The PDK used here is ASAP7 with modified .lib files: the timing, capacitance and power values were changed, while the .lef, .gds and wire RC files are unchanged. All results below are for the modified .lib, and differ from what the original PDK gives.

[src/rtl/ultra_sonic_echo_emulator.sv]
// HC-SR04 ultrasonic sensor stand-in.
// It qualifies a trigger pulse and answers with an echo pulse whose width comes
// from a bus-writable register. Usage counters are exposed on the same bus.
module ultra_sonic_echo_emulator #(
  parameter int unsigned TRIG_MIN_CYCLES   = 500,
  parameter int unsigned ECHO_DELAY_CYCLES = 1500,
  parameter int unsigned MAX_ECHO_CYCLES   = 1900000,
  parameter int unsigned HOLDOFF_CYCLES    = 3000000,
  parameter logic [15:0] ADDR_BASE         = 16'h0A00
) (
  input  logic        clk,
  input  logic        reset,
  input  logic        io_select,
  input  logic        write_en,
  input  logic [15:0] address,
  input  logic [31:0] write_data,
  output logic [31:0] read_data,
  input  logic        trigger,
  output logic        echo
);

  localparam int unsigned WIDTH_W = 22;
  localparam logic [WIDTH_W-1:0] WIDTH_RST = WIDTH_W'(29000);
  localparam logic [31:0] MAX_ECHO_W  = 32'(MAX_ECHO_CYCLES);
  localparam logic [31:0] TRIG_MIN_W  = 32'(TRIG_MIN_CYCLES);
  localparam logic [31:0] DELAY_W     = 32'(ECHO_DELAY_CYCLES);
  localparam logic [31:0] HOLDOFF_W   = 32'(HOLDOFF_CYCLES);
  localparam logic [15:0] ADDR_WIDTH  = ADDR_BASE;
  localparam logic [15:0] ADDR_CTRL   = ADDR_BASE + 16'd1;
  localparam logic [15:0] ADDR_TRIGC  = ADDR_BASE + 16'd2;
  localparam logic [15:0] ADDR_SHORTC = ADDR_BASE + 16'd3;

  typedef enum logic [2:0] {
    S_IDLE,
    S_TRIG,
    S_DELAY,
    S_ECHO,
    S_HOLDOFF
  } state_t;

  state_t             r_state;
  logic               r_sync1;
  logic               r_trig_s;
  logic               r_trig_d;
  logic [31:0]        r_hi_cnt;
  logic [31:0]        r_cnt;
  logic [31:0]        r_eff_w;
  logic [WIDTH_W-1:0] r_width;
  logic               r_enable;
  logic               r_no_target;
  logic [15:0]        r_trig_count;
  logic [7:0]         r_short_count;
  logic [31:0]        r_read_data;
  logic               r_echo;

  logic               w_wr;
  logic               w_rd;
  logic [31:0]        w_eff_w;
  logic               w_unused;

  assign w_wr      = io_select & write_en;
  assign w_rd      = io_select & ~write_en;
  assign w_unused  = &{1'b0, write_data[31:WIDTH_W]};
  assign read_data = r_read_data;
  assign echo      = r_echo;

  // Echo width to latch on DELAY entry: no-target or zero width means full ceiling.
  always_comb begin
    w_eff_w = MAX_ECHO_W;
    if (!r_no_target && (r_width != '0) && (32'(r_width) < MAX_ECHO_W)) begin
      w_eff_w = 32'(r_width);
    end
  end

  // Two-flop trigger synchronizer plus one delayed copy for edge detection.
  always_ff @(posedge clk) begin
    if (reset) begin
      r_sync1  <= 1'b0;
      r_trig_s <= 1'b0;
      r_trig_d <= 1'b0;
    end else begin
      r_sync1  <= trigger;
      r_trig_s <= r_sync1;
      r_trig_d <= r_trig_s;
    end
  end

  // Writable configuration registers.
  always_ff @(posedge clk) begin
    if (reset) begin
      r_width     <= WIDTH_RST;
      r_enable    <= 1'b1;
      r_no_target <= 1'b0;
    end else if (w_wr) begin
      case (address)
        ADDR_WIDTH: r_width <= write_data[WIDTH_W-1:0];
        ADDR_CTRL: begin
          r_enable    <= write_data[0];
          r_no_target <= write_data[1];
        end
        default: ;
      endcase
    end
  end

  // Registered read port; data holds until the next read.
  always_ff @(posedge clk) begin
    if (reset) begin
      r_read_data <= '0;
    end else if (w_rd) begin
      case (address)
        ADDR_WIDTH:  r_read_data <= 32'(r_width);
        ADDR_CTRL:   r_read_data <= {30'd0, r_no_target, r_enable};
        ADDR_TRIGC:  r_read_data <= 32'(r_trig_count);
        ADDR_SHORTC: r_read_data <= 32'(r_short_count);
        default:     r_read_data <= '0;
      endcase
    end
  end

  // Measurement FSM: qualify trigger, delay, emit echo, then hold off.
  always_ff @(posedge clk) begin
    if (reset) begin
      r_state       <= S_IDLE;
      r_hi_cnt      <= '0;
      r_cnt         <= '0;
      r_eff_w       <= '0;
      r_echo        <= 1'b0;
      r_trig_count  <= '0;
      r_short_count <= '0;
    end else if (!r_enable) begin
      r_state  <= S_IDLE;
      r_echo   <= 1'b0;
      r_cnt    <= '0;
      r_hi_cnt <= '0;
    end else begin
      case (r_state)
        S_IDLE: begin
          if (r_trig_s && !r_trig_d) begin
            r_state  <= S_TRIG;
            r_hi_cnt <= 32'd1;
          end
        end
        S_TRIG: begin
          if (r_trig_s) begin
            if (r_hi_cnt != '1) r_hi_cnt <= r_hi_cnt + 32'd1;
          end else if (r_hi_cnt >= TRIG_MIN_W) begin
            r_state      <= S_DELAY;
            r_cnt        <= '0;
            r_eff_w      <= w_eff_w;
            r_trig_count <= r_trig_count + 16'd1;
          end else begin
            r_state <= S_IDLE;
            if (r_short_count != 8'hFF) r_short_count <= r_short_count + 8'd1;
          end
        end
        S_DELAY: begin
          if (r_cnt == DELAY_W) begin
            r_state <= S_ECHO;
            r_echo  <= 1'b1;
            r_cnt   <= 32'd1;
          end else begin
            r_cnt <= r_cnt + 32'd1;
          end
        end
        S_ECHO: begin
          if (r_cnt == r_eff_w) begin
            r_state <= S_HOLDOFF;
            r_echo  <= 1'b0;
            r_cnt   <= 32'd1;
          end else begin
            r_cnt <= r_cnt + 32'd1;
          end
        end
        S_HOLDOFF: begin
          if (r_cnt >= HOLDOFF_W) begin
            r_state <= S_IDLE;
          end else begin
            r_cnt <= r_cnt + 32'd1;
          end
        end
        default: r_state <= S_IDLE;
      endcase
    end
  end

endmodule
[config.mk]
export PLATFORM = asap7
export DESIGN_NAME = ultra_sonic_echo_emulator
export DESIGN_NICKNAME = d
export VERILOG_FILES = /design/src/rtl/ultra_sonic_echo_emulator.sv
export SDC_FILE = /design/constraint.sdc
export NUM_CORES = 1
export LEC_CHECK = 0
export BUFFER_PORTS_ARGS = -buffer_cell BUFx2_ASAP7_75t_R
export CAP_MARGIN = 20
export CORE_MARGIN = 1.5
export CORE_UTILIZATION = 40
export CORNER = TC
export DETAILED_ROUTE_END_ITERATION = 6
export GPL_TIMING_DRIVEN = 0
export PLACE_DENSITY_LB_ADDON = 0.08
export SYNTH_ARGS = -nofsm -noshare
export SYNTH_HDL_FRONTEND = slang
export SYNTH_SLANG_ARGS = --single-unit
export TC_NLDM_LIB_FILES = /design/modified/asap7sc7p5t_AO_RVT_TT_nldm_211120.lib /design/modified/asap7sc7p5t_INVBUF_RVT_TT_nldm_220122.lib /design/modified/asap7sc7p5t_OA_RVT_TT_nldm_211120.lib /design/modified/asap7sc7p5t_SIMPLE_RVT_TT_nldm_211120.lib /design/modified/asap7sc7p5t_SEQ_RVT_TT_nldm_220123.lib
[constraint.sdc]
# times in ps, capacitances in fF
create_clock -name clk -period 310 [get_ports clk]
set_input_delay 0 -clock clk [delete_from_list [all_inputs] [get_ports clk]]
set_output_delay 0 -clock clk [all_outputs]
set_load 1 [all_outputs]
[asap7_excerpts/config.mk]
# From asap7/config.mk (excerpt)
# A value set with ?= is a default, which the design's own settings replace.
export DONT_USE_CELLS          = *x1p*_ASAP7* *xp*_ASAP7*
export DONT_USE_CELLS          += SDF* ICG*
export MIN_ROUTING_LAYER       ?= M2
export MIN_CLK_ROUTING_LAYER   ?= M4
export MAX_ROUTING_LAYER       ?= M7
[asap7_excerpts/tech.lef]
# From asap7/lef/asap7_tech_1x_201209.lef (excerpt)
LAYER M1
  TYPE ROUTING ;
  DIRECTION VERTICAL ;
  PITCH 0.036 ;
  WIDTH 0.018 ;
END M1
LAYER M2
  TYPE ROUTING ;
  DIRECTION HORIZONTAL ;
  WIDTH 0.018 ;
  PITCH 0.045 0.036 ;
END M2
LAYER M3
  TYPE ROUTING ;
  DIRECTION VERTICAL ;
  PITCH 0.036 ;
  WIDTH 0.018 ;
END M3
LAYER M4
  TYPE ROUTING ;
  DIRECTION HORIZONTAL ;
  PITCH 0.048 ;
  WIDTH 0.024 ;
END M4
LAYER M5
  TYPE ROUTING ;
  DIRECTION VERTICAL ;
  PITCH 0.048 ;
  WIDTH 0.024 ;
END M5
LAYER M6
  TYPE ROUTING ;
  DIRECTION HORIZONTAL ;
  PITCH 0.064 ;
  WIDTH 0.032 ;
END M6
LAYER M7
  TYPE ROUTING ;
  DIRECTION VERTICAL ;
  PITCH 0.064 ;
  WIDTH 0.032 ;
  TYPE ROUTING ;
  DIRECTION VERTICAL ;
END M7
# From asap7/lef/asap7sc7p5t_28_R_1x_220121a.lef (excerpt)
SITE asap7sc7p5t
  CLASS CORE ;
  SIZE 0.054 BY 0.270 ;
END asap7sc7p5t
[asap7_excerpts/setRC.tcl]
# From asap7/setRC.tcl (excerpt)
# kohm/um and fF/um, for estimates until the routed wires are extracted.
set_layer_rc -layer M2 -resistance 4.62311E-02 -capacitance 1.84542E-01
set_layer_rc -layer M3 -resistance 3.63251E-02 -capacitance 1.53955E-01
set_layer_rc -layer M4 -resistance 2.03083E-02 -capacitance 1.89434E-01
set_layer_rc -layer M5 -resistance 1.93005E-02 -capacitance 1.71593E-01
set_layer_rc -layer M6 -resistance 1.18619E-02 -capacitance 1.76146E-01
set_layer_rc -layer M7 -resistance 1.25311E-02 -capacitance 1.47030E-01
set_wire_rc -signal -resistance 3.23151E-02 -capacitance 1.73323E-01
set_wire_rc -clock -resistance 5.13971E-02 -capacitance 1.44549E-01
[asap7_excerpts/modified/cells.lib]
/* modified .lib (not the original values) */
/* An excerpt, not the whole library; the values are the modified ones that the flow read. Cells:
   for some kinds of gate, the type with the most total area after synthesis of the first run. Some
   cells of the worst setup path after layout of the first run are included. Delay tables are given
   for some arcs of that path, cut to the rows and columns near its slews and loads. Further tables
   are examples, with their first few index points only. All files have the units and conditions of
   the first. Everything else is left out. */
/* /design/modified/asap7sc7p5t_AO_RVT_TT_nldm_211120.lib (modified) */
library (asap7sc7p5t_AO_RVT_TT_nldm_211120) {
  delay_model : table_lookup;
  capacitive_load_unit (1,ff);
  leakage_power_unit : "1pW";
  time_unit : "1ps";
  voltage_unit : "1V";
  nom_voltage : 0.7;
  lu_table_template (delay_template_7x7_x1) {
    variable_1 : input_net_transition;
    variable_2 : total_output_net_capacitance;
  }
  cell (AO21x1_ASAP7_75t_R) {
    area : 0.08748;
    leakage_power () {
      value : 140.746;
    }
    pin (Y) {
      direction : output;
      function : "(A1 * A2) + (B)";
      timing () {
        related_pin : "A1";
        timing_sense : positive_unate;
        timing_type : combinational;
        cell_rise (delay_template_7x7_x1) {
          index_1 ("5, 10, 20");
          index_2 ("0.72, 1.44");
          values ( \
            "10.4337, 12.4815", \
            "11.127, 13.1738", \
            "12.4004, 14.4495" \
          );
        }
      }
    }
    pin (A1) {
      direction : input;
      capacitance : 0.511543;
    }
    pin (A2) {
      direction : input;
      capacitance : 0.524418;
    }
    pin (B) {
      direction : input;
      capacitance : 0.525078;
    }
  }
}
/* /design/modified/asap7sc7p5t_INVBUF_RVT_TT_nldm_220122.lib (modified) */
library (asap7sc7p5t_INVBUF_RVT_TT_nldm_211120) {
  lu_table_template (delay_template_7x7_x1) {
    variable_1 : input_net_transition;
    variable_2 : total_output_net_capacitance;
  }
  power_lut_template (power_template_7x7_x1) {
    variable_1 : input_transition_time;
    variable_2 : total_output_net_capacitance;
  }
  cell (BUFx2_ASAP7_75t_R) {
    area : 0.0729;
    leakage_power () {
      value : 201.91;
    }
    pin (Y) {
      direction : output;
      function : "A";
      timing () {
        related_pin : "A";
        timing_sense : positive_unate;
        timing_type : combinational;
        cell_fall (delay_template_7x7_x1) {
          index_1 ("10, 20");
          index_2 ("1.44, 2.88");
          values ( \
            "13.5034, 15.5605", \
            "15.969, 17.9688" \
          );
        }
      }
      internal_power () {
        related_pin : "A";
        rise_power (power_template_7x7_x1) {
          index_1 ("5, 10");
          index_2 ("1.44, 2.88");
          values ( \
            "0.147724, 0.154788", \
            "0.144626, 0.151104" \
          );
        }
      }
    }
    pin (A) {
      direction : input;
      capacitance : 0.534279;
    }
  }
  cell (INVx1_ASAP7_75t_R) {
    area : 0.04374;
    leakage_power () {
      value : 78.7846;
    }
    pin (Y) {
      direction : output;
      function : "!A";
      timing () {
        related_pin : "A";
        timing_sense : negative_unate;
        timing_type : combinational;
        cell_rise (delay_template_7x7_x1) {
          index_1 ("5, 10, 20");
          index_2 ("0.72, 1.44, 2.88");
          values ( \
            "4.48965, 6.39681, 10.1241", \
            "5.65458, 7.55034, 11.2534", \
            "7.53558, 9.92459, 13.757" \
          );
        }
      }
    }
    pin (A) {
      direction : input;
      capacitance : 0.570334;
    }
  }
}
/* /design/modified/asap7sc7p5t_OA_RVT_TT_nldm_211120.lib (modified) */
library (asap7sc7p5t_OA_RVT_TT_nldm_211120) {
  lu_table_template (delay_template_7x7_x1) {
    variable_1 : input_net_transition;
    variable_2 : total_output_net_capacitance;
  }
  cell (OA211x2_ASAP7_75t_R) {
    area : 0.11664;
    leakage_power () {
      value : 191.72;
    }
    pin (Y) {
      direction : output;
      function : "(A1 * B * C) + (A2 * B * C)";
    }
    pin (A1) {
      direction : input;
      capacitance : 0.453926;
    }
    pin (A2) {
      direction : input;
      capacitance : 0.480724;
    }
    pin (B) {
      direction : input;
      capacitance : 0.366245;
    }
    pin (C) {
      direction : input;
      capacitance : 0.376142;
    }
  }
  cell (OA21x2_ASAP7_75t_R) {
    area : 0.10206;
    pin (Y) {
      direction : output;
      function : "(A1 * B) + (A2 * B)";
      timing () {
        related_pin : "A1";
        timing_sense : positive_unate;
        timing_type : combinational;
        cell_rise (delay_template_7x7_x1) {
          index_1 ("10, 20, 40");
          index_2 ("2.88, 5.76, 11.52");
          values ( \
            "26.7514, 33.2544, 45.2915", \
            "30.0617, 36.5762, 48.588", \
            "35.8209, 42.3178, 54.3944" \
          );
        }
      }
    }
    pin (A1) {
      direction : input;
      capacitance : 0.515856;
    }
    pin (A2) {
      direction : input;
      capacitance : 0.543949;
    }
    pin (B) {
      direction : input;
      capacitance : 0.532568;
    }
  }
}
/* /design/modified/asap7sc7p5t_SIMPLE_RVT_TT_nldm_211120.lib (modified) */
library (asap7sc7p5t_SIMPLE_RVT_TT_nldm_211120) {
  lu_table_template (delay_template_7x7_x1) {
    variable_1 : input_net_transition;
    variable_2 : total_output_net_capacitance;
  }
  power_lut_template (power_template_7x7_x1) {
    variable_1 : input_transition_time;
    variable_2 : total_output_net_capacitance;
  }
  cell (AND2x2_ASAP7_75t_R) {
    area : 0.08748;
    leakage_power () {
      value : 266.619;
    }
    pin (Y) {
      direction : output;
      function : "(A * B)";
    }
    pin (A) {
      direction : input;
      capacitance : 0.483326;
    }
    pin (B) {
      direction : input;
      capacitance : 0.526322;
    }
  }
  cell (AND4x1_ASAP7_75t_R) {
    area : 0.10206;
    pin (Y) {
      direction : output;
      function : "(A * B * C * D)";
      timing () {
        related_pin : "C";
        timing_sense : positive_unate;
        timing_type : combinational;
        cell_rise (delay_template_7x7_x1) {
          index_1 ("10, 20, 40");
          index_2 ("1.44, 2.88");
          values ( \
            "29.8393, 35.9131", \
            "31.424, 37.4917", \
            "34.3654, 40.4642" \
          );
        }
      }
    }
    pin (A) {
      direction : input;
      capacitance : 0.59462;
    }
    pin (B) {
      direction : input;
      capacitance : 0.552521;
    }
    pin (C) {
      direction : input;
      capacitance : 0.549304;
    }
    pin (D) {
      direction : input;
      capacitance : 0.567779;
    }
  }
  cell (NAND2x1_ASAP7_75t_R) {
    area : 0.08748;
    leakage_power () {
      value : 121.343;
    }
    pin (Y) {
      direction : output;
      function : "(!A) + (!B)";
      internal_power () {
        related_pin : "B";
        rise_power (power_template_7x7_x1) {
          index_1 ("5, 10");
          index_2 ("0.72, 1.44, 2.88");
          values ( \
            "0.178383, 0.185479, 0.191227", \
            "0.171366, 0.176925, 0.183356" \
          );
        }
      }
    }
    pin (A) {
      direction : input;
      capacitance : 0.940674;
    }
    pin (B) {
      direction : input;
      capacitance : 0.940814;
    }
  }
  cell (NAND2x2_ASAP7_75t_R) {
    area : 0.1458;
    pin (Y) {
      direction : output;
      function : "(!A) + (!B)";
      timing () {
        related_pin : "B";
        timing_sense : negative_unate;
        timing_type : combinational;
        cell_fall (delay_template_7x7_x1) {
          index_1 ("20, 40");
          index_2 ("2.88, 5.76, 11.52");
          values ( \
            "8.09751, 10.9075, 15.9092", \
            "10.4104, 14.2362, 20.0859" \
          );
        }
      }
    }
    pin (A) {
      direction : input;
      capacitance : 1.82595;
    }
    pin (B) {
      direction : input;
      capacitance : 1.93754;
    }
  }
  cell (NOR2x1_ASAP7_75t_R) {
    area : 0.08748;
    leakage_power () {
      value : 114.067;
    }
    pin (Y) {
      direction : output;
      function : "(!A * !B)";
      timing () {
        related_pin : "A";
        timing_sense : negative_unate;
        timing_type : combinational;
        cell_rise (delay_template_7x7_x1) {
          index_1 ("5, 10");
          index_2 ("0.72, 1.44");
          values ( \
            "6.83716, 8.90402", \
            "7.94484, 10.028" \
          );
        }
      }
    }
    pin (A) {
      direction : input;
      capacitance : 0.710966;
    }
    pin (B) {
      direction : input;
      capacitance : 0.722198;
    }
  }
  cell (OR4x1_ASAP7_75t_R) {
    area : 0.10206;
    leakage_power () {
      value : 197.196;
    }
    pin (Y) {
      direction : output;
      function : "(A) + (B) + (C) + (D)";
      timing () {
        related_pin : "A";
        timing_sense : positive_unate;
        timing_type : combinational;
        cell_rise (delay_template_7x7_x1) {
          index_1 ("5, 10");
          index_2 ("0.72, 1.44");
          values ( \
            "9.44755, 11.5935", \
            "10.634, 12.7698" \
          );
        }
      }
    }
    pin (A) {
      direction : input;
      capacitance : 0.542519;
    }
    pin (B) {
      direction : input;
      capacitance : 0.502188;
    }
    pin (C) {
      direction : input;
      capacitance : 0.498477;
    }
    pin (D) {
      direction : input;
      capacitance : 0.516181;
    }
  }
  cell (TIELOx1_ASAP7_75t_R) {
    area : 0.04374;
    leakage_power () {
      value : 2.23505;
    }
    pin (L) {
      direction : output;
      function : "0";
    }
  }
  cell (XNOR2x2_ASAP7_75t_R) {
    area : 0.16038;
    leakage_power () {
      value : 432.863;
    }
    pin (Y) {
      direction : output;
      function : "(A * B) + (!A * !B)";
      timing () {
        related_pin : "A";
        timing_sense : positive_unate;
        timing_type : combinational;
        when : "B";
        cell_rise (delay_template_7x7_x1) {
          index_1 ("5, 10, 20");
          index_2 ("1.44, 2.88, 5.76");
          values ( \
            "16.7581, 19.5862, 24.4431", \
            "17.6417, 20.4695, 25.3273", \
            "19.3621, 22.1805, 27.0203" \
          );
        }
      }
    }
    pin (A) {
      direction : input;
      capacitance : 0.904569;
    }
    pin (B) {
      direction : input;
      capacitance : 0.874524;
    }
  }
}
/* /design/modified/asap7sc7p5t_SEQ_RVT_TT_nldm_220123.lib (modified) */
library (asap7sc7p5t_SEQ_RVT_TT_nldm_220123) {
  lu_table_template (delay_template_7x7) {
    variable_1 : input_net_transition;
    variable_2 : total_output_net_capacitance;
  }
  power_lut_template (passive_power_template_7x1) {
    variable_1 : input_transition_time;
  }
  cell (DFFHQNx1_ASAP7_75t_R) {
    area : 0.2916;
    leakage_power () {
      value : 408.932;
    }
    pin (QN) {
      direction : output;
      function : "IQN";
      timing () {
        related_pin : "CLK";
        timing_sense : non_unate;
        timing_type : rising_edge;
        cell_rise (delay_template_7x7) {
          index_1 ("5, 10, 20, 40");
          index_2 ("1.44, 2.88, 5.76, 11.52");
          values ( \
            "31.0551, 35.8169, 43.8015, 57.9823", \
            "32.0938, 36.8567, 44.8402, 59.021", \
            "34.0496, 38.812, 46.7961, 60.9768", \
            "37.2914, 42.0572, 50.0387, 64.2276" \
          );
        }
      }
    }
    pin (CLK) {
      direction : input;
      capacitance : 0.469989;
      internal_power () {
        when : "(!D * !QN)";
        fall_power (passive_power_template_7x1) {
          index_1 ("5, 10, 20");
          values ( \
            "0.470546, 0.467732, 0.462895" \
          );
        }
      }
    }
    pin (D) {
      direction : input;
      capacitance : 0.553234;
    }
    ff (IQN,IQNN) {
      clocked_on : "CLK";
      next_state : "!D";
    }
  }
}
# results with the modified .lib
; Use of the excerpt's cells after synthesis of the first run
[synth_cells_by_type]
columns = cell, n, area_um2
row1 = DFFHQNx1, 162, 47.239
row2 = BUFx2, 98, 7.144
row3 = NAND2x1, 63, 5.511
row4 = OA211x2, 44, 5.132
row5 = AO21x1, 56, 4.899
row6 = OR4x1, 44, 4.491
row7 = AND2x2, 50, 4.374
row8 = XNOR2x2, 26, 4.170
row9 = OA21x2, 38, 3.878
row10 = NOR2x1, 42, 3.674
row11 = AND4x1, 32, 3.266
row12 = INVx1, 71, 3.106
row13 = NAND2x2, 2, 0.292
row14 = TIELOx1, 1, 0.044
row15 = other types (22), 275, 31.041
row16 = total, 1004, 128.260

; Cell delays on the worst setup path of the routed design of the first run
; With extracted wires. A load is pins plus wire; the timer also models wire resistance, so a delay can differ from the table's value at that load.
[layout_launch]
path_type = register to register
launch_clk_at_ps = 54.6
[layout_arcs]
columns = cell, pins, edges, wire_delay_in_ps, input_slew_ps, load_fF, cell_delay_ps
row1 = DFFHQNx1, CLK->QN, rise->rise, 0.0, 10.3, 5.39, 43.6
row2 = AND4x1, C->Y, rise->rise, 0.7, 35.9, 1.54, 34.1
row3 = AND4x1, C->Y, rise->rise, 0.3, 19.4, 2.87, 37.0
row4 = AND5x2, B->Y, rise->rise, 0.7, 29.5, 2.37, 37.3
row5 = OA21x2, A1->Y, rise->rise, 0.2, 17.9, 6.80, 37.2
row6 = NAND2x2, B->Y, rise->fall, 1.6, 37.8, 6.58, 14.3
row7 = OA21x2, A2->Y, fall->fall, 1.2, 19.2, 4.32, 34.8
row8 = OA211x2, C->Y, fall->fall, 0.7, 22.5, 0.62, 41.6
row9 = BUFx2, A->Y, fall->fall, 0.0, 12.9, 0.64, 13.1
[layout_path_end]
arrival_time_ps = 352.9
t_required_ps = 361.1
slack_ps = 8.2

# results with the modified .lib
==> results of run 1 <==
==> metrics by stage <==
step	utilization	cells	hold WS, ps
floorplan	-	1013	7.63
global placement	0.437	1208	18.9
detailed placement	0.437	1208	19.1
CTS	0.472	1307	2.14
global route	0.472	1307	4.23
finish	0.472	1307	5.79
==> area by class of cell <==
class / instances / area (um2) / share of cell area
plain buffers: 108 / 8.08 / 0.0546
clock buffers: 25 / 5.25 / 0.0355
clock inverters: 7 / 0.642 / 0.00434
inverters: 71 / 3.11 / 0.0210
multi-input cells: 662 / 69.8 / 0.472
flip-flops and latches: 162 / 47.2 / 0.319
well taps: 130 / 3.79 / 0.0256
tie cells: 10 / 0.437 / 0.00296
repair buffers: 132 / 9.62 / 0.0650
==> metal layers <==
layer  part of all wire  vias up
M7                    0        -
M4                0.059       73
M6                    0        0
M1                    -     3831
M3                 0.47      411
M5                0.024        0
M2                 0.45     5338
==> critical path, delay by kind of cell, from the launching register on <==
kind	cells	cell delay, ps
simple gates	4	123
compound gates	3	114
flops	1	44
buf+inv	1	13
==> registers in the layout, summed over array words and instances, names as in the netlist <==
name and count:
r_short_count 8, r_width 22, r_hi_cnt 32, r_eff_w 21, read_data 22, r_sync1 1, r_trig_s 1, r_enable 1
r_no_target 1, echo 1, r_state 3, r_cnt 32, r_trig_d 1, r_trig_count 16
==> worst max path at each step <==
stage | end | slack, ps
after floorplan | r_cnt[31] | 44
after global placement | r_cnt[9] | 13
after detailed placement | r_cnt[9] | 14
after CTS | r_cnt[4] | 10
after global routing | r_cnt[4] | 2
final | r_cnt[9] | 8
==> synth_stat cells (3+ instances only) <==
master,n
AO32x1,7
BUFx2,98
OR2x2,35
AO21x1,56
OA21x2,38
AOI22x1,3
BUFx3,9
OA222x2,8
AND4x1,32
AOI21x1,17
XOR2x2,12
AND5x1,6
OAI21x1,32
OAI22x1,3
NOR2x1,42
INVx1,71
AND3x1,43
AO221x1,14
NAND2x1,63
XNOR2x2,26
OR5x1,13
NOR3x1,6
AND2x2,50
DFFHQNx1,162
OA211x2,44
OR3x1,48
OA22x2,9
NAND3x1,3
OR4x1,44
==> power by group through the flow <==
stage                     combinational (W)  clock [W]  sequential (W)
after floorplan                   0.0000707          0        0.000535
after global placement            0.0000963          0        0.000535
after CTS                          0.000107   0.000563        0.000524
final                              0.000106   0.000554        0.000523
after global routing               0.000113   0.000582        0.000523
after detailed placement          0.0000967          0        0.000535
==> logic make-up (layout without fill, tap and decap cells) <==
family | count (synthesis) | count (layout)
simple gates | 388 | 388
compound gates | 236 | 236
buf+inv | 179 | 343
flops | 162 | 162
xor+xnor | 38 | 38
other cells | 1 | 10
==> timing repair <==
| action | 4_1_cts | 5_1_grt |
|---|---|---|
| setup buffers | 0 | 0 |
| hold buffers | 67 | 0 |
| hold endpoints to repair | 60 | 0 |
==> summary.md, run 1 <==
| Metric | Value |
|---|---|
| Run status | `finished clean` |
| Max Cap Viol | `0` |
| Clock transition at the registers of the reported paths | `11 ps` |
| GR M2 Demand/Resource | `0.208` |
| P&R area growth vs syn | `15.4%` |
| Fin. max-slew vios | `0` |
| Worst Hold Endpoint | `r_enable` |
| First-pass GRT wire length | `4610 um` |
| Reg-to-reg critical path startpoint | `r_cnt[26]` |
| M3 Resource Use GR | `0.159` |
| Clock sink total | `162` |
| Sequential-to-total area share from yosys stat | `0.368` |
| Gr ovfl total | `0` |
| Worst slack, placed | `13.9 ps` |
| Slew margin rel. | `0.862` |
| Reg-to-reg setup timing slack | `8 ps` |
| Final net count | `1217` |
| Ports | `86` |
| Fin area | `148 um2` |
| Rows | `65` |
| Worst R2R End | `r_cnt[9]` |
| PwrDens | `8000 nW/um2` |
| Core ar. | `314 um2` |
| Layer carrying the most global-route usage | `M2` |
| Share of post-route cells with drive strength above 1 | `0.425` |
| Resized Gates After CTS | `0` |
| Die H | `20.9 um` |
| Psw | `0.000312 W` |
| Syn Inst Count | `1004` |
| Synth Cell Area | `128 um2` |
| CP Launch Point | `r_cnt[26]` |
| Peak per-stage delay on the critical path | `44 ps` |
| Leakage power | `236 nW` |
| Clock Power Share | `0.468` |
| RSZ-0062 raised after global routing | `false` |
| Port Buffers | `65` |
| TritonCTS Buffers | `17` |
| Least-Margin Pin Slew | `44.3 ps` |
| Placement Cell Area | `137 um2` |
| Maximum vdd ir drop | `4020 uV` |
| Hold path start | `address[0]` |
| Internal | `0.000872 W` |
| M4 wire length | `177 um` |
| CTS max path bufs | `2` |
| Post-synthesis compound-gate area fraction | `0.211` |
| HP Class | `in2reg` |
| Combinational Power Share | `0.090` |
| First drt pass iteration count | `4` |
| Switching share of power | `0.263` |
| Post-route ant nets | `0` |
| FMAX | `3310 MHz` |
| Seq pwr share | `0.442` |
| Ys flop type | `DFFHQNx1` |
| Setup TNS | `0 ps` |
| Post-synthesis cell type count | `36` |
| Largest net degree at the start of global routing | `17` |
| Largest cells by area after synthesis | `DFFHQNx1 (37%), BUFx2 (5.6%), NAND2x1 (4.3%)` |
| GP Congestion | `0.568` |
| Xor/xnor share of the synthesized area | `0.0475` |
| Post-synth top area share | `0.368` |
| Final WS setup | `8.18 ps` |
| Residual DRC | `0` |
| Fraction of the mapped netlist area in simple logic gates | `0.285` |
| Clock Skews | `4.59 ps` |
| Antenna cells | `0` |
| Crit path time final | `302 ps` |
| Final setup violation count | `0` |
| Vias in the first global route | `8848` |
| Vias per cell | `7.39` |
| Synth Warn # | `1` |
| M3 WL | `1410 um` |
| Type of origin of the critical path | `register` |
| Total track usage | `0.0833` |
| Die area | `437 um2` |
| Via count | `9653` |
| Largest family of logic cells by synthesized area | `simple AND/OR/NAND/NOR gates` |
| Skew-Pair Late Insertion Delay | `56 ps` |
| GR Util M4 | `0.0176` |
| Ys async rst share | `0` |
| CTS tree | `built` |
| FILL cells | `1723` |
| Commonest cells after routing, fill and taps aside | `BUFx2 (231), DFFHQNx1 (162), INVx1 (71)` |
| H-Tree Depth | `4` |
| Worst hold stages | `6` |
| Crit. End Element | `register` |
| Initial Util | `0.409` |
| Most common cell after layout, fill and taps aside | `BUFx2` |
| DRT M2 WL | `1350 um` |
| DIE WIDTH | `20.9 um` |
| Routed len/inst | `2.31 um` |
| CP arrival | `353 ps` |
| Total Routed Length | `3020 um` |
| Iter 0 DRT Violations | `241` |
| Detail Placement HPWL | `2190 um` |
| Crit Path Category | `reg2reg` |
| Final Hold Viols | `0` |
| Cell at the slowest stage of the critical path | `DFFHQNx1` |
| Adder-Cell Fraction of Synth Area | `0` |
| Syn Area/Cell | `0.128 um2` |
| Synth area leader | `DFFHQNx1` |
| Tcrit/Tclk final | `0.974` |
| Critical path, cell by cell | `AND4x1 > AND4x1 > AND5x2 > OA21x2 > NAND2x2 > OA21x2 > OA211x2 > BUFx2` |
| CP required | `361 ps` |
| Crit-path max FO | `9` |
| Clock Tree Root | `BUFx4` |
| Power consumption | `0.00118 W` |
| Reg2Reg Depth | `8` |
| Seq cells post-synth | `162` |
Power figures use the tool's default switching activity.
==> run 2, diff against run 1 <==
--- a/config.mk
+++ b/config.mk
@@ -5,6 +5,7 @@
 export SDC_FILE = /design/constraint.sdc
 export NUM_CORES = 1
 export LEC_CHECK = 0
+export ABC_AREA = 1
 export BUFFER_PORTS_ARGS = -buffer_cell BUFx2_ASAP7_75t_R
 export CAP_MARGIN = 20
 export CORE_MARGIN = 1.5
# results with the modified .lib
==> run 2 against run 1 <==
Net effect:
- first-iteration DRC count down 21%
- cell count up 45%
- clock-buffer cell count down 5
- critical path type unchanged
==> summary.md, run 2 <==
| Metric | Value |
|---|---|
| Top-count cell post-synth | `INVx1 (was DFFHQNx1)` |
| Syn Inst Count | `1490 (was 1004)` |
| Crit path to | `r_cnt[25] (was r_cnt[9])` |
| Post-synth top area share | `0.275 (was 0.368)` |
| Gr ovfl total | `0 (unchanged)` |
| Worst hold margin | `3.51 ps (was 5.79 ps)` |
| Reg2Reg Depth | `10 (was 8)` |
| Synth Warn # | `1 (unchanged)` |
| Crit-path max FO | `10 (was 9)` |
| Ports | `86 (unchanged)` |
| Largest regs | `r_cnt x32, r_hi_cnt x32 (unchanged)` |
| Ys async rst share | `0 (unchanged)` |
| Die area | `562 um2 (was 437 um2)` |
| Vias per cell | `6.34 (was 7.39)` |
| Reg-to-reg critical path startpoint | `r_hi_cnt[23] (was r_cnt[26])` |
| Most common cell after layout, fill and taps aside | `BUFx2 (unchanged)` |
| Fin. max-slew vios | `0 (unchanged)` |
| First drt pass iteration count | `6 (was 4)` |
| Final net count | `1786 (was 1217)` |
| Placed cells | `1716 (was 1208)` |
| Tcrit/Tclk final | `0.666 (was 0.974)` |
| DRT M2 WL | `1680 um (was 1350 um)` |
| Worst R2R End | `r_cnt[25] (was r_cnt[9])` |
| Clock Skews | `7.79 ps (was 4.59 ps)` |
| Setup TNS | `0 ps (unchanged)` |
| Max Cap Viol | `0 (unchanged)` |
| TritonCTS Buffers | `17 (unchanged)` |
| Final setup violation count | `0 (unchanged)` |
| PwrDens | `7760 nW/um2 (was 8000 nW/um2)` |
| CP required | `360 ps (was 361 ps)` |
| Ys flop type | `DFFHQNx1 (unchanged)` |
| Resized Gates After CTS | `0 (unchanged)` |
| Skew-Pair Late Insertion Delay | `63 ps (was 56 ps)` |
| Synth area leader | `DFFHQNx1 (unchanged)` |
| Total track usage | `0.0844 (was 0.0833)` |
| Core ar. | `424 um2 (was 314 um2)` |
| CTS tree | `built (unchanged)` |
| Synth Cell Area | `172 um2 (was 128 um2)` |
| CP Launch Point | `r_hi_cnt[23] (was r_cnt[26])` |
| Port Buffers | `65 (unchanged)` |
| Setup Fix Bufs, Post-CTS | `0 (unchanged)` |
| H-Tree Depth | `4 (unchanged)` |
| Share of post-route cells with drive strength above 1 | `0.242 (was 0.425)` |
| Via count | `12000 (was 9653)` |
| RSZ-0062 raised after global routing | `false (unchanged)` |
| Total Routed Length | `3840 um (was 3020 um)` |
| Post-synthesis cell type count | `31 (was 36)` |
| Antenna cells | `0 (unchanged)` |
| GP Congestion | `0.573 (was 0.568)` |
| Initial Util | `0.404 (was 0.409)` |
| Reg-to-reg setup timing slack | `104 ps (was 8 ps)` |
| Least-Margin Pin Slew | `69.8 ps (was 44.3 ps)` |
| Leakage power | `257 nW (was 236 nW)` |
| Type of origin of the critical path | `register (unchanged)` |
| Top post-synthesis cells by count | `INVx1 (269), NOR2x1 (244), AOI21x1 (215) (was DFFHQNx1 (162), BUFx2 (98), INVx1 (71))` |
| Crit. End Element | `register (unchanged)` |
| Largest net degree at the start of global routing | `17 (unchanged)` |
| Largest cells by area after synthesis | `DFFHQNx1 (28%), AOI21x1 (15%), NOR2x1 (12%) (was DFFHQNx1 (37%), BUFx2 (5.6%), NAND2x1 (4.3%))` |
| M3 WL | `1910 um (was 1410 um)` |
| Clock transition at the registers of the reported paths | `14 ps (was 11 ps)` |
| CTS max path bufs | `2 (unchanged)` |
| Routed len/inst | `2.02 um (was 2.31 um)` |
| Non-filler cells, final | `1898 (was 1307)` |
| Post-route ant nets | `0 (unchanged)` |
| Detail Placement HPWL | `2940 um (was 2190 um)` |
| Seq cells post-synth | `162 (unchanged)` |
| Run status | `finished clean (unchanged)` |
| Maximum vdd ir drop | `2930 uV (was 4020 uV)` |
| Clock Tree Root | `BUFx4 (unchanged)` |
| Core Util, Final | `0.466 (was 0.472)` |
| DIE WIDTH | `23.7 um (was 20.9 um)` |
| P&R area growth vs syn | `15.4% (about the same)` |
| Residual DRC | `0 (unchanged)` |
| Die H | `23.7 um (was 20.9 um)` |
| Slew margin rel. | `0.782 (was 0.862)` |
| Commonest cells after routing, fill and taps aside | `BUFx2 (275), INVx1 (269), NOR2x1 (244) (was BUFx2 (231), DFFHQNx1 (162), INVx1 (71))` |
| Syn Area/Cell | `0.115 um2 (was 0.128 um2)` |
| Sequential-to-total area share from yosys stat | `0.275 (was 0.368)` |
| Crit path time final | `206 ps (was 302 ps)` |
| Iter 0 DRT Violations | `191 (was 241)` |
| FMAX | `4850 MHz (was 3310 MHz)` |
| Final Hold Viols | `0 (unchanged)` |
| Clock sink total | `162 (unchanged)` |
| Crit Path Category | `reg2reg (unchanged)` |
| M4 wire length | `194 um (was 177 um)` |
| Vias in the first global route | `11300 (was 8848)` |
| HP Class | `in2reg (unchanged)` |
| CP arrival | `256 ps (was 353 ps)` |
| Rows | `76 (was 65)` |
| First-pass GRT wire length | `6000 um (was 4610 um)` |
-- run 2: changes by cell type after synthesis, sizes merged, moves of 29 or more --
cell	previous run	this run
NOR2	42	250
AND4	32	3
OA211	44	0
XOR2	12	54
NAND2	65	211
OR2	35	5
AOI211	2	33
NAND3	3	35
INV	71	274
BUF	108	67
AND2	50	13
AOI21	17	215
-- run 2: how the worst min path moves through the flow --
stage / startpoint / end / slack, ps / depth (start not counted)
final: write_data[8] / r_width[8] / 4 / 8
after global routing: write_data[8] / r_width[8] / 0.3 / 8
after CTS: address[4] / read_data[2] / 0.3 / 7
after detailed placement: write_data[6] / r_width[6] / 15 / 3
after global placement: write_data[8] / r_width[8] / 15 / 3
after floorplan: write_data[3] / r_width[3] / 3 / 2
-- run 2: stage by stage --
stage | power (W) | worst slack, ps | instance area (um2)
floorplan | 0.000918 | 125 | 172
global placement | 0.000991 | 104 | 181
detailed placement | 0.000992 | 104 | 181
CTS | 0.00155 | 102 | 198
global route | 0.00160 | 91.4 | 198
finish | 0.00154 | 104 | 198
-- run 2: kinds of logic after synthesis --
family / synth area share
other cells: 0.000255
buf+inv: 0.101
flops: 0.275
simple gates: 0.344
compound gates: 0.224
xor+xnor: 0.0552
-- run 2: area by class of cell --
type	instances	area, um2
clock inverter	12	1.74
tap	152	4.43
buffer	67	5.28
clock buffer	20	4.21
timing repair buffer	215	15.7
inverter	274	12.1
fill	2317	226
multi-input combinational	986	107
tie	10	0.437
sequential	162	47.2
-- run 2: where the power goes --
part           switching, W  internal (W)  total [W]
clock network      0.000284      0.000258   0.000542
registers         0.0000301      0.000558   0.000589
logic              0.000274      0.000133   0.000407
total              0.000588      0.000949    0.00154
-- run 2: what timing repair did --
action,CTS,global route
hold endpoints to repair,75,3
endpoints found under the setup margin,0,0
hold buffers,147,3
-- run 2: worst max-delay path, cell delays in order, from the launching register on --
cell and delay (ps):
DFFHQNx1 37, INVx1 18, NOR3x1 15, NAND2x1 13, NOR2x1 12, NAND3x1 18
NAND2x1 12, NOR2x2 19, BUFx2 31, NAND2x1 9, AOI21x1 7
-- run 2: layer usage --
metal  global-route usage  part of all wire
M5                 0.0162             0.015
M7                      0                 0
M6                      0                 0
M2                  0.195              0.44
M3                  0.172              0.50
M4                 0.0259             0.051
==> run 3, diff against run 2 <==
==> constraint.sdc (replaced) <==
# times in ps, capacitances in fF
create_clock -name clk -period 216 [get_ports clk]
set_input_delay 0 -clock clk [delete_from_list [all_inputs] [get_ports clk]]
set_output_delay 0 -clock clk [all_outputs]
set_load 1 [all_outputs]
# results with the modified .lib
==> run 3 against run 2 <==
Net effect:
- global-route usage unchanged
- maximum frequency increased by 1.1%
- die area is the same
- clock power rose by 44%
- critical path depth up 2
- sequential power rose by 43%
- critical path type unchanged
- largest cell class unchanged
==> summary.md, run 3 (synthesized netlist as in run 2, its figures left out) <==
| Metric | Value |
|---|---|
| Run status | `finished clean (unchanged)` |
| First-pass GRT wire length | `6000 um (unchanged)` |
| Clock Skews | `7.79 ps (about the same)` |
| Internal | `0.00136 W (was 0.000949 W)` |
| Clock transition at the registers of the reported paths | `14 ps (about the same)` |
| Slew margin rel. | `0.782 (unchanged)` |
| DRT M2 WL | `1680 um (about the same)` |
| Die area | `562 um2 (unchanged)` |
| M3 WL | `1910 um (unchanged)` |
| Crit Path Category | `reg2reg (unchanged)` |
| Cell at the slowest stage of the critical path | `DFFHQNx1 (unchanged)` |
| Vias in the first global route | `11300 (unchanged)` |
| Post-route ant nets | `0 (unchanged)` |
| Residual DRC | `0 (unchanged)` |
| Critical path, cell by cell | `NOR2x2 > NAND2x2 > NOR2x2 > INVx2 > NOR2x2 > NAND2x2 > NOR2x2 > AOI21x1 > BUFx6f > BUFx12f > AOI21x1 > AOI21x1 (was INVx1 > NOR3x1 > NAND2x1 > NOR2x1 > NAND3x1 > NAND2x1 > NOR2x2 > BUFx2 > NAND2x1 > AOI21x1)` |
| FMAX | `4900 MHz (was 4850 MHz)` |
| Crit path time final | `204 ps (was 206 ps)` |
| H-Tree Depth | `4 (unchanged)` |
| M4 wire length | `194 um (unchanged)` |
| Largest regs | `r_cnt x32, r_hi_cnt x32 (unchanged)` |
| Crit-path max FO | `10 (unchanged)` |
| CTS tree | `built (unchanged)` |
| Type of origin of the critical path | `register (unchanged)` |
| Crit path max-delay family | `simple AND/OR/NAND/NOR gates (unchanged)` |
| Peak per-stage delay on the critical path | `38 ps (was 37 ps)` |
| CP arrival | `255 ps (was 256 ps)` |
| Least-Margin Pin Slew | `69.8 ps (unchanged)` |
| Clock Power Share | `0.352 (about the same)` |
| Detail Placement HPWL | `2940 um (unchanged)` |
| Antenna cells | `0 (unchanged)` |
| P&R area growth vs syn | `15.4% (about the same)` |
| Maximum vdd ir drop | `4210 uV (was 2930 uV)` |
| Gr ovfl total | `0 (unchanged)` |
| Commonest cells after routing, fill and taps aside | `BUFx2 (272), INVx1 (269), NOR2x1 (244) (was BUFx2 (275), INVx1 (269), NOR2x1 (244))` |
| Share of post-route cells with drive strength above 1 | `0.242 (unchanged)` |
| Setup TNS | `0 ps (unchanged)` |
| Seq pwr share | `0.383 (about the same)` |
| Fin. max-slew vios | `0 (unchanged)` |
| Skew-Pair Late Insertion Delay | `63 ps (about the same)` |
| Total track usage | `0.0844 (unchanged)` |
| TritonCTS Buffers | `17 (unchanged)` |
| Max Cap Viol | `0 (unchanged)` |
| Core ar. | `424 um2 (unchanged)` |
| GP Congestion | `0.573 (unchanged)` |
| Crit. End Element | `register (unchanged)` |
| DIE WIDTH | `23.7 um (unchanged)` |
| Port Buffers | `65 (unchanged)` |
| CTS max path bufs | `2 (unchanged)` |
| CP required | `267 ps (was 360 ps)` |
| Final Hold Viols | `0 (unchanged)` |
| Vias per cell | `6.34 (about the same)` |
| HP Class | `in2reg (unchanged)` |
| RSZ-0062 raised after global routing | `false (unchanged)` |
| Clock Tree Root | `BUFx4 (unchanged)` |
| Setup Fix Bufs, Post-CTS | `0 (unchanged)` |
| Power consumption | `0.00221 W (was 0.00154 W)` |
| Ports | `86 (unchanged)` |
| Final net count | `1786 (unchanged)` |
| First drt pass iteration count | `6 (unchanged)` |
| PwrDens | `11200 nW/um2 (was 7760 nW/um2)` |
| Clock sink total | `162 (unchanged)` |
| Routed len/inst | `2.02 um (about the same)` |
| Combinational Power Share | `0.265 (about the same)` |
| Tcrit/Tclk final | `0.945 (was 0.666)` |
| Initial Util | `0.404 (unchanged)` |
| Top cell by count, worst path | `NOR2x2 (was NAND2x1)` |
| Largest net degree at the start of global routing | `17 (unchanged)` |
| Psw | `0.000844 W (was 0.000588 W)` |
| Worst hold margin | `3.50 ps (was 3.51 ps)` |
| Rows | `76 (unchanged)` |
| Bufs and invs on worst path | `3 (was 2)` |
| Die H | `23.7 um (unchanged)` |
| Most common cell after layout, fill and taps aside | `BUFx2 (unchanged)` |
| Iter 0 DRT Violations | `191 (unchanged)` |
| Via count | `12000 (about the same)` |
| Leakage power | `257 nW (about the same)` |
| Switching share of power | `0.382 (about the same)` |
| Total Routed Length | `3840 um (about the same)` |
| Final setup violation count | `0 (unchanged)` |
[run 3: cell count changes in the layout (fill, tap and decap cells not counted)]
cell and delta:
BUFx2 -3, BUFx3 +3
[run 3: power by group through the flow]
stage / registers (W) / logic, W / clock network (W)
after global placement: 0.000864 / 0.000558 / 0
after detailed placement: 0.000864 / 0.000559 / 0
final: 0.000845 / 0.000586 / 0.000778
after global routing: 0.000847 / 0.000627 / 0.000822
after floorplan: 0.000857 / 0.000460 / 0
after CTS: 0.000846 / 0.000592 / 0.000792
[run 3: cell type report]
type	instances	area, um2
fillers	2321	226
inverters	274	12.1
well taps	152	4.43
plain buffers	67	5.32
clock buffers	20	4.21
flip-flops and latches	162	47.2
tie cells	10	0.437
clock inverters	12	1.74
multi-input cells	986	107
repair buffers	215	15.7
[run 3: routing by layer]
layer | global-route usage | up-vias | part of all wire
M2 | 0.195 | 6542 | 0.44
M1 | - | 5131 | -
M4 | 0.0259 | 51 | 0.051
M7 | 0 | - | 0
M6 | 0 | 0 | 0
M5 | 0.0162 | 0 | 0.015
M3 | 0.172 | 311 | 0.50
[run 3: per-stage QoR]
step	utilization	instance area, um2	std cells	setup slack, ps
4_1_cts	0.466	198	1895	8.26
3_3_place_gp	0.427	181	1716	9.71
2_1_floorplan	-	172	1499	31.1
3_5_place_dp	0.427	181	1716	9.57
5_1_grt	0.467	198	1898	0.473
6_report	0.467	198	1898	11.8
[run 3: timing repair]
item | in CTS | in global routing
endpoints found under the setup margin | 0 | 18
hold buffers | 147 | 3
endpoints found under the hold margin | 75 | 3
resized for setup | 0 | 3
[run 3: final timing paths]
check | slack, ps | endpoint | start | cells past startpoint
min reg2reg | 28 | r_trig_s | r_sync1 | 1
min | 4 | r_width[8] | write_data[8] | 8
max | 12 | r_hi_cnt[18] | r_hi_cnt[1] | 12
max reg2reg | 12 | r_hi_cnt[18] | r_hi_cnt[1] | 12
[run 3: tightest hold or removal path: stages]
cell	delay, ps
BUFx2	10
BUFx2	11
BUFx2	11
BUFx2	12
AOI21x1	6
BUFx2	11
NAND2x1	3
BUFx2	11
